`config.mk`:
```
export PLATFORM = ihp-sg13g2
export DESIGN_NAME = imem_loadable_fetch
export DESIGN_NICKNAME = d
export VERILOG_FILES = /design/src/rtl/imem_loadable_fetch.sv
export SDC_FILE = /design/constraint.sdc
export NUM_CORES = 1
export LEC_CHECK = 0
export BUFFER_PORTS_ARGS = -buffer_cell sg13g2_buf_2
export CORE_MARGIN = 20
export CORE_UTILIZATION = 37
export CTS_CLUSTER_SIZE = 4
export DETAILED_ROUTE_END_ITERATION = 6
export PLACE_DENSITY_LB_ADDON = 0.25
export SLEW_MARGIN = 20
export SYNTH_ARGS = -nofsm -noshare
export SYNTH_HDL_FRONTEND = slang
export SYNTH_SLANG_ARGS = --single-unit
```
`constraint.sdc`:
```
create_clock -name clk -period 2.1 [get_ports clk]
set_input_delay 0.105 -clock clk [delete_from_list [all_inputs] [get_ports clk]]
set_output_delay 0.105 -clock clk [all_outputs]
set_load 0.01 [all_outputs]
```
`src/rtl/imem_loadable_fetch.sv`:
```
// Loadable instruction memory for the IF stage: word-write load port, then a
// valid/ready fetch port with one-cycle registered read and PC fault reporting.
module imem_loadable_fetch #(
   parameter int unsigned DEPTH_BYTES = 128,
   parameter int unsigned ADDR_W      = 32,
   parameter logic [31:0] NOP_INSTR   = 32'h0000_0013,
   parameter int unsigned WCNT_W      = $clog2(DEPTH_BYTES/4) + 1
) (
   input  logic              clk,
   input  logic              reset,
   input  logic              ld_valid,
   output logic              ld_ready,
   input  logic [ADDR_W-1:0] ld_addr,
   input  logic [31:0]       ld_data,
   input  logic              ld_last,
   output logic              ld_done,
   output logic              ld_err,
   output logic [WCNT_W-1:0] ld_words,
   input  logic              f_req_valid,
   output logic              f_req_ready,
   input  logic [ADDR_W-1:0] f_pc,
   output logic              f_rsp_valid,
   input  logic              f_rsp_ready,
   output logic [31:0]       f_rsp_instr,
   output logic [1:0]        f_rsp_fault
);

   localparam int unsigned NWORDS = DEPTH_BYTES / 4;
   localparam int unsigned IDX_W  = (NWORDS > 1) ? $clog2(NWORDS) : 1;
   localparam logic [ADDR_W-1:0] LAST_WORD_ADDR = ADDR_W'(DEPTH_BYTES - 4);

   typedef enum logic {
      ST_LOAD,
      ST_RUN
   } state_t;

   state_t r_state;
   state_t w_state_nxt;

   logic [31:0]       r_mem [NWORDS];
   logic [WCNT_W-1:0] r_ld_words;
   logic              r_ld_err;
   logic              r_rsp_valid;
   logic [31:0]       r_rsp_instr;
   logic [1:0]        r_rsp_fault;

   logic              w_ld_ready;
   logic              w_ld_done;
   logic [ADDR_W-1:0] w_ld_base;
   logic              w_ld_inrange;
   logic              w_ld_fire;
   logic              w_ld_wr;
   logic [IDX_W-1:0]  w_ld_idx;
   logic              w_f_req_ready;
   logic              w_f_fire;
   logic              w_f_misal;
   logic              w_f_oor;
   logic [1:0]        w_f_fault;
   logic [IDX_W-1:0]  w_f_idx;

   // ---------------------------------------------------------------- FSM
   always_ff @(posedge clk) begin
      if (reset) r_state <= ST_LOAD;
      else       r_state <= w_state_nxt;
   end

   always_comb begin
      w_state_nxt = r_state;
      w_ld_ready  = 1'b0;
      w_ld_done   = 1'b0;
      case (r_state)
         ST_LOAD: begin
            w_ld_ready = 1'b1;
            if (ld_valid && ld_last) w_state_nxt = ST_RUN;
         end
         ST_RUN: begin
            w_ld_done = 1'b1;
         end
         default: w_state_nxt = ST_LOAD;
      endcase
   end

   // ---------------------------------------------------------------- load port
   // Aligned base compared directly against the last word address so a base
   // near the top of the address space cannot wrap into range.
   assign w_ld_base    = ld_addr & ~ADDR_W'(3);
   assign w_ld_inrange = (w_ld_base <= LAST_WORD_ADDR);
   assign w_ld_fire    = ld_valid && w_ld_ready && !reset;
   assign w_ld_wr      = w_ld_fire && w_ld_inrange;
   assign w_ld_idx     = w_ld_base[IDX_W+1:2];

   always_ff @(posedge clk) begin
      if (w_ld_wr) r_mem[w_ld_idx] <= ld_data;
   end

   always_ff @(posedge clk) begin
      if (reset) begin
         r_ld_words <= '0;
         r_ld_err   <= 1'b0;
      end else begin
         if (w_ld_wr && (r_ld_words != '1)) r_ld_words <= r_ld_words + 1'b1;
         if (w_ld_fire && !w_ld_inrange)    r_ld_err   <= 1'b1;
      end
   end

   // ---------------------------------------------------------------- fetch port
   assign w_f_req_ready = (r_state == ST_RUN) && (!r_rsp_valid || f_rsp_ready);
   assign w_f_fire      = f_req_valid && w_f_req_ready;
   assign w_f_misal     = |f_pc[1:0];
   assign w_f_oor       = (f_pc > LAST_WORD_ADDR);
   assign w_f_fault     = w_f_misal ? 2'b01 : (w_f_oor ? 2'b10 : 2'b00);
   assign w_f_idx       = f_pc[IDX_W+1:2];

   always_ff @(posedge clk) begin
      if (reset) begin
         r_rsp_valid <= 1'b0;
         r_rsp_instr <= NOP_INSTR;
         r_rsp_fault <= 2'b00;
      end else if (w_f_fire) begin
         r_rsp_valid <= 1'b1;
         r_rsp_fault <= w_f_fault;
         r_rsp_instr <= (w_f_fault != 2'b00) ? NOP_INSTR : r_mem[w_f_idx];
      end else if (f_rsp_ready) begin
         r_rsp_valid <= 1'b0;
      end
   end

   assign ld_ready    = w_ld_ready;
   assign ld_done     = w_ld_done;
   assign ld_err      = r_ld_err;
   assign ld_words    = r_ld_words;
   assign f_req_ready = w_f_req_ready;
   assign f_rsp_valid = r_rsp_valid;
   assign f_rsp_instr = r_rsp_instr;
   assign f_rsp_fault = r_rsp_fault;

endmodule

```
== After elaboration in Yosys (flattened, before gate mapping) ==
Memory sizes are Yosys's and may differ from the RTL's.
Index checks and enable logic that the tools add are counted.

* Register bits: 43
* Word-level logic and storage cells: 37
* Memories: 1
* Output and inout bits: 45
* Bits in writable memories: 1024

* Reductions and logical operators: 15
* Add/subtract/negate cells: 1
* Muxes and demuxes: 11
* Equal/unequal tests: 1
* Magnitude comparators: 2

{| class="wikitable"
|+ Memories
! name !! words !! width !! rd ports !! clocked after memory_dff !! write ports !! RTL line !! source
|-
| r_mem || 32 || 32 || 1 || 0 || 1 || 40 || <nowiki>logic [31:0] r_mem [NWORDS];</nowiki>
|}

{| class="wikitable"
|+ Operators with widths
! cell !! count
|-
| $gt 32x7->1 const B || 1
|-
| $le 32x7->1 const B || 1
|-
| $mux 32 || 1
|-
| $logic_and 1x1->1 || 8
|-
| $mux 1 || 8
|-
| $add 6x1->6 const B || 1
|-
| $ne 6x6->1 const B || 1
|-
| $mux 2 || 2
|-
| $reduce_bool 2->1 || 2
|-
| $logic_not 1->1 || 3
|-
| $reduce_or 2->1 || 1
|-
| $logic_or 1x1->1 || 1
|}

== Depth between registers and ports, before layout ==
Gate-level depths: netlist (run 1).

* Word-level depth: 6
* Depth in mapped cells: 9
* Mapped depth without buffers: 5

== Worst setup path before layout (run 1) ==
OpenSTA, ideal clock, no wires.

* Path kind: input -> register
* Start point: input port ld_addr[10]
* End point: memory r_mem[7][12]
* Data arrival time: 1258 ps
* Setup slack: 720 ps
* Stages on the path: 9
* Required time: 1978 ps
* Path buffers: 4
* Cell sequence: nor4_2 -> nand4_1 -> buf_4 -> nor4_2 -> buf_8 -> and4_1 -> buf_8 -> buf_16 -> mux2_1

* Word-level cells in the longest chain between the ends: 4

{| class="wikitable"
|+ Ends and longest elaborated chain
! what !! RTL line !! source
|-
| from (decl) || 13 || <nowiki>input logic [ADDR_W-1:0] ld_addr,</nowiki>
|-
| $le 32x7->1 || 87 || <nowiki>assign w_ld_inrange = (w_ld_base <= LAST_WORD_ADDR);</nowiki>
|-
| $logic_and 1x1->1 || 89 || <nowiki>assign w_ld_wr = w_ld_fire && w_ld_inrange;</nowiki>
|-
| $mux 1 || 93 || <nowiki>if (w_ld_wr) r_mem[w_ld_idx] <= ld_data;</nowiki>
|-
| $mux 1 (implied by the code) || 93 ||
|-
| to (decl) || 40 ||
|}

No other way between the ends.

== Worst setup path after layout (run 1) ==
* Start point: input port ld_addr[7]
* End point: register r_ld_words[3] (netlist: ld_words[3])

* Word-level cells in the longest chain between the ends: 3

{| class="wikitable"
|+ Ends and longest elaborated chain
! what !! RTL line !! source
|-
| $le 32x7->1 || 87 ||
|-
| $logic_and 1x1->1 || 89 ||
|-
| $logic_and 1x1->1 || 101 || <nowiki>if (w_ld_wr && (r_ld_words != '1)) r_ld_words <= r_ld_words + 1'b1;</nowiki>
|-
| to (signal assigned) || 101 ||
|-
| to (decl) || 41 || <nowiki>logic [WCNT_W-1:0] r_ld_words;</nowiki>
|}

No other way between the ends.
A chain may end at the register's enable or synchronous reset.

==> impl_metrics.ini, run 1 <==
[critical_path]
critPathMaxFanout = 2
start_kind = input port
cp_cell_sequence = dlygate4sd3_1 -> buf_2 -> nor4_2 -> dlygate4sd3_1 -> and3_1 -> dlygate4sd3_1 -> nand4_1 -> dlygate4sd3_1 -> or3_1 -> a21oi_1
r2r_slack_ps = 310
crit_top_cell = dlygate4sd3_1
cp.depth = 10
critical_path_arrival_ps = 2350
crit_type = input port to flip-flop
r2r-start = r_state
reg2regPathDepth = 6
crit_family = buffers and inverters
worstSetupEndpointType = flip-flop
crit_buf_inv = 5
worst_path_largest_cell_delay_ps = 450
worst_path_max_delay_cell = dlygate4sd3_1
r2r-end = r_mem[11][3]
critPathCapture = ld_words[3]
critPathRequiredTime_ps = 2400
critical_path.startpoint = ld_addr[7]

[detailed_routing]
finalWirelength_um = 203000
viasPerCell = 5.94
ant_nets = 0
drc = 0
wl_metal3_um = 101000
dr_wl_metal4_um = 1930
drt-metal2-wl_um = 99700
drt_iter0_markers = 1104
via_count = 30235
maxUsedRoutingLayer = Metal5
route.detailed.wl_per_inst_um = 39.8
first_pass_iters = 4

[die]
die_y_um = 538
fp.dieW_um = 538
std_cell_rows = 130
nWellTaps = 0
initial_utilization_pct = 37.5
core_area_um2 = 244000
dieArea_um2 = 289000
ios = 147

[sta]
worst_slew_pin_slew_ps = 473
fmax_mhz = 488
fin_crit_sh_pct = 97.5
setup_ws_ps = 52.0
relSlewSlack_pct = 81.1
drv_fanout = 1
layout_min_cycle_time_ps = 2050
hold_viol = 0
setup_viol = 0
grt_setup_unrepaired = no
fin_skew_ps = 19.5
setup-tns-final_ps = 0
slew_violations = 0

[power_and_ir_drop]
p_clk_share_pct = 54.8
max-vdd-ir-drop_mv = 7.18
power.switching_w = 0.0101
combPwrFrac_pct = 2.5
powerDensity_nw_per_um2 = 544
seqPwrFrac_pct = 42.7
p_int_w = 0.0545
leakagePower_nw = 8880
p_sw_share_pct = 15.6

[clocking]
cts_tree = built
clk_pin_slew_ps = 20
clockRootBuffer = buf_16
numCtsBuffers = 348
cts.htree.levels = 6
cts_sinks = 1067
clock_path_buffers = 4
clock_latency_ps = 430

[logic_synthesis]
synthCells = 3318
yosysUniqueCellTypes = 36
syn_avg_cell_area_um2 = 27.6
yosysWarnings = 1
ys_seq_area_share_pct = 57.0
synthesis.area_um2 = 91700
ys_ff_latch = 1067

[final_layout]
multiInputGateArea_um2 = 33700
stdcell_area_um2 = 119000
seq_area_um2 = 52300
drive_gt1_share_pct = 15.6
nets = 5159
final_cell_mix = 1,146 x mux2_1, 1,067 x dfrbpq_1, 1,067 x tiehi, 381 x buf_16, 276 x buf_1
syn2layout_area_growth_pct = 29.6
final_common_cell = mux2_1
fillers = 12868

[status]
violations = fanout limit
status = finished, violations left

[worst_hold_path]
hold_path_class = input port to flip-flop

[run]
maxCapViolations = 0

[placed_design]
place_congestion = 0.519
place_area_um2 = 101000
place_hpwl_um = 147000
pre_cts_slack_ps = 39.4
port_buffers = 144

[grt]
grt_usage_pct = 8.97
grt_pass1_vias = 33850
antenna_found_initial = 1
overflow = 0
grt_pass1_wl_um = 290000
grt_max_degree = 17
[power by group through the flow]
stage / registers, W / logic (W) / clock network [W]
2_1_floorplan: 0.0278 / 0.00107 / 0
3_3_place_gp: 0.0278 / 0.00152 / 0
3_5_place_dp: 0.0278 / 0.00152 / 0
4_1_cts: 0.0276 / 0.00158 / 0.0355
5_1_grt: 0.0276 / 0.00174 / 0.0365
6_report: 0.0276 / 0.00160 / 0.0354
[area by class of cell]
cell class	count	share of cell area, %
Multi-Input combinational cell	1838	28.3
Clock buffer	381	14.5
Timing Repair Buffer	722	6.58
Tie cell	1067	6.51
Antenna cell	1	0.00458
Sequential cell	1067	44.0
Inverter	13	0.0595
Clock inverter	1	0.00458
[repair_timing]
action / 4_1_cts / 5_1_grt
endpoints found under the hold margin: 325 / 0
setup buffers: 0 / 0
resized for setup: 0 / 0
hold buffers: 52 / 0
[layer usage]
layer	up-vias	GRT usage [%]
Metal1	15768	-
Metal2	14252	19.6
Metal3	212	16.4
Metal4	3	0.0641
Metal5	-	0
[flip-flops by register name (all words and copies together) (netlist names)]
name         count
r_state          1
r_mem         1024
ld_words         6
f_rsp_instr     32
f_rsp_fault      2
ld_err           1
f_rsp_valid      1
[worst min-delay path: stages]
cell and delay [ps]:
buf_2 70, nor4_2 90, and2_1 120, mux2_1 110
[synthesized netlist by cell type, drive strengths merged]
library cell / count / area [um^2]
mux2: 1146 / 20800
dfrbpq: 1067 / 52300
buf: 399 / 5670
mux4: 199 / 7580
and2: 74 / 671
a221oi: 72 / 1050
nand2: 63 / 461
a21o: 41 / 521
a22oi: 38 / 412
nor4: 35 / 479
a21oi: 31 / 281
nand2b: 26 / 236
and3: 19 / 241
nor2: 17 / 127
nand3: 14 / 127
inv: 13 / 70.8
nor2b: 13 / 140
nor3: 12 / 116
and4: 11 / 160
o21ai: 10 / 90.7
nand4: 9 / 98.0
nand3b: 3 / 38.1
or2: 2 / 18.1
or3: 1 / 12.7
or4: 1 / 14.5
tiehi: 1 / 7.26
xnor2: 1 / 14.5
[stage by stage]
step	total power, W	hold slack, ps	utilization, %	cells
CTS	0.0647	12.4	48.6	5089
floorplan	0.0288	230	-	4384
detailed placement	0.0293	268	41.2	4655
finish	0.0646	142	48.6	5090
global placement	0.0293	271	41.2	4655
global route	0.0658	36.9	48.6	5090
[worst min path at each step]
stage / from / end / depth (start not counted)
after floorplan: ld_last / r_state / 2
after global placement: reset / r_state / 2
after detailed placement: reset / r_state / 2
after CTS: ld_addr[6] / r_mem[10][0] / 4
after global routing: ld_addr[3] / r_mem[15][0] / 4
final: ld_addr[6] / r_mem[10][0] / 4
[kinds of logic (layout without fill, tap and decap cells)]
| kind of cell | Yosys count | after routing | share of synthesized area [%] |
|---|---|---|---|
| flip-flops | 1067 | 1067 | 57.0 |
| other | 1 | 1068 | 0.00791 |
| XOR/XNOR | 1 | 1 | 0.0158 |
| AO/OA/AOI/OAI | 192 | 192 | 2.56 |
| AND/OR/NAND/NOR | 300 | 300 | 3.21 |
| multiplexers | 1345 | 1345 | 30.9 |
| buffers and inverters | 412 | 1117 | 6.26 |
Power figures use the tool's default switching activity.
==> inputs of run 2 (changes only) <==
Settings changed: CELL_PAD_IN_SITES_DETAIL_PLACEMENT set to 1, CELL_PAD_IN_SITES_GLOBAL_PLACEMENT set to 1, GPL_ROUTABILITY_DRIVEN set to 0.
==> run 2 against run 1 <==
  * The flow finishes with violations (fanout limit, setup timing)
  * Critical endpoint is now f_rsp_instr[0]
  * Non-clock buffer count grew 53
  * Clock skew rose by 21 ps
  * Wire length increased by 5.3%
  * Register-to-register slack better by 40 ps
  * Sequential cell count unchanged
  * First-iteration DRC count increased by 1.9%
  * Critical path depth did not move
  * Sequential share of layout area is 0.23 points lower
  * Worst hold slack improved by 49 ps
  * Via count up 1.3%
  * Final area increased by 0.52%
==> impl_metrics.ini, run 2 (synthesis gave the netlist of run 1 again) <==
[status]
status = finished, violations left
violations = fanout limit, setup timing

[critical_path]
worstSetupEndpointType = flip-flop
critical_path.startpoint = reset
critical_path_arrival_ps = 2540
start_kind = input port
reg2regPathDepth = 5
r2r-end = f_rsp_instr[0]
critPathMaxFanout = 7
critPathRequiredTime_ps = 2440
r2r_slack_ps = 350
crit_type = input port to flip-flop
r2r-start = r_state

[final_layout]
drive_gt1_share_pct = 15.4
largest_reg_flops = 1024
nets = 5212
regMostFlops = r_mem
antenna_cells = 0
syn2layout_area_growth_pct = 30.3
fillers = 14278
final_common_cell = mux2_1
final_cell_mix = 1,146 x mux2_1, 1,067 x dfrbpq_1, 1,067 x tiehi, 382 x buf_16, 310 x buf_1
seq_area_um2 = 52300
multiInputGateArea_um2 = 33700

[sta]
relSlewSlack_pct = 81.5
slew_violations = 0
setup-tns-final_ps = -102
setup_ws_ps = -102
worst_slew_pin_slew_ps = 465
fin_crit_sh_pct = 105
fin_skew_ps = 40.2
fmax_mhz = 454
setup_viol = 1
drv_fanout = 1
grt_setup_unrepaired = no
hold_viol = 0
layout_min_cycle_time_ps = 2200

[grt]
grt_max_degree = 17
grt_pass1_wl_um = 304000
grt_usage_pct = 9.44
grt_pass1_vias = 34757
overflow = 0
antenna_found_initial = 2

[clocking]
clk_pin_slew_ps = 20
cts_setup_buffers = 0
clock_latency_ps = 460
cts.htree.levels = 6
cts_tree = built
clockRootBuffer = buf_16
clock_path_buffers = 4
cts_sinks = 1067
numCtsBuffers = 348

[detailed_routing]
finalWirelength_um = 213000
ant_nets = 0
drc = 0
first_pass_iters = 5
viasPerCell = 5.96
via_count = 30638
route.detailed.wl_per_inst_um = 41.5
drt_iter0_markers = 1125

[die]
std_cell_rows = 130
core_area_um2 = 244000
initial_utilization_pct = 37.5
ios = 147
fp.dieW_um = 538
die_y_um = 538
dieArea_um2 = 289000
nWellTaps = 0

[worst_hold_path]
hold_start = f_pc[16]
hold_depth = 5
hold_path_class = input port to flip-flop
min_to = f_rsp_instr[5]

[power_and_ir_drop]
max-vdd-ir-drop_mv = 11.4
leakagePower_nw = 8430
powerDensity_nw_per_um2 = 541

[placed_design]
port_buffers = 144
place_hpwl_um = 156000
pre_cts_slack_ps = 67.1

[run]
maxCapViolations = 0
-- run 2: cell types whose count changed in the layout (fill, tap and decap cells not counted) --
cell / delta
buf_1: +34
buf_2: -5
buf_8: +1
dlygate4sd3_1: +19
buf_4: +3
buf_16: +1
antennanp: -1
-- run 2: area by class of cell --
class | count | share of cell area (%)
tie | 1067 | 6.48
sequential | 1067 | 43.7
inverter | 13 | 0.0592
clock buffer | 381 | 14.5
clock inverter | 1 | 0.00455
multi-input combinational | 1838 | 28.2
timing repair buffer | 775 | 7.07
-- run 2: metal layers --
metal | global-route usage [%] | vias up | routed length [um]
Metal1 | - | 15876 | -
Metal5 | 0 | - | 13
Metal4 | 0.0399 | 2 | 1550
Metal3 | 16.7 | 210 | 103000
Metal2 | 21.4 | 14550 | 109000
-- run 2: through the flow --
step	total power [W]	hold WS (ps)	instance area (um^2)	instances	utilization, %
2_1_floorplan	0.0288	230	99400	4384	-
3_3_place_gp	0.0293	281	101000	4689	41.4
3_5_place_dp	0.0293	278	101000	4689	41.4
4_1_cts	0.0647	0.946	119000	5119	48.7
5_1_grt	0.0659	5.01	120000	5142	48.9
6_report	0.0646	191	120000	5142	48.9
-- run 2: what timing repair did --
| action | 4_1_cts | 5_1_grt |
|---|---|---|
| hold endpoints to repair | 447 | 18 |
| gates resized for setup | 0 | 0 |
| hold buffers | 48 | 23 |
-- run 2: worst max path at each step --
| stage | cells past startpoint | endpoint | slack [ps] |
|---|---|---|---|
| 3_3_place_gp | 10 | r_mem[13][22] | 40 |
| 6_report | 10 | f_rsp_instr[0] | -100 |
| 3_5_place_dp | 9 | r_mem[31][28] | 70 |
| 2_1_floorplan | 9 | r_mem[7][12] | 720 |
| 5_1_grt | 10 | f_rsp_instr[0] | 0.3 |
| 4_1_cts | 9 | r_mem[31][2] | 310 |
-- run 2: power by group --
part | total [W] | internal, W | switching, W
combinational | 0.00164 | 0.000717 | 0.000920
clock | 0.0354 | 0.0263 | 0.00910
sequential | 0.0276 | 0.0276 | 0.00000268
total | 0.0646 | 0.0546 | 0.0100
-- run 2: worst max-delay path, stage by stage --
cell and delay, ps:
dlygate4sd3_1 360, dlygate4sd3_1 380, buf_2 110, buf_1 140, nor3_1 150, nand4_1 180, dlygate4sd3_1 460, nor4_1 170
a221oi_1 70, dlygate4sd3_1 430
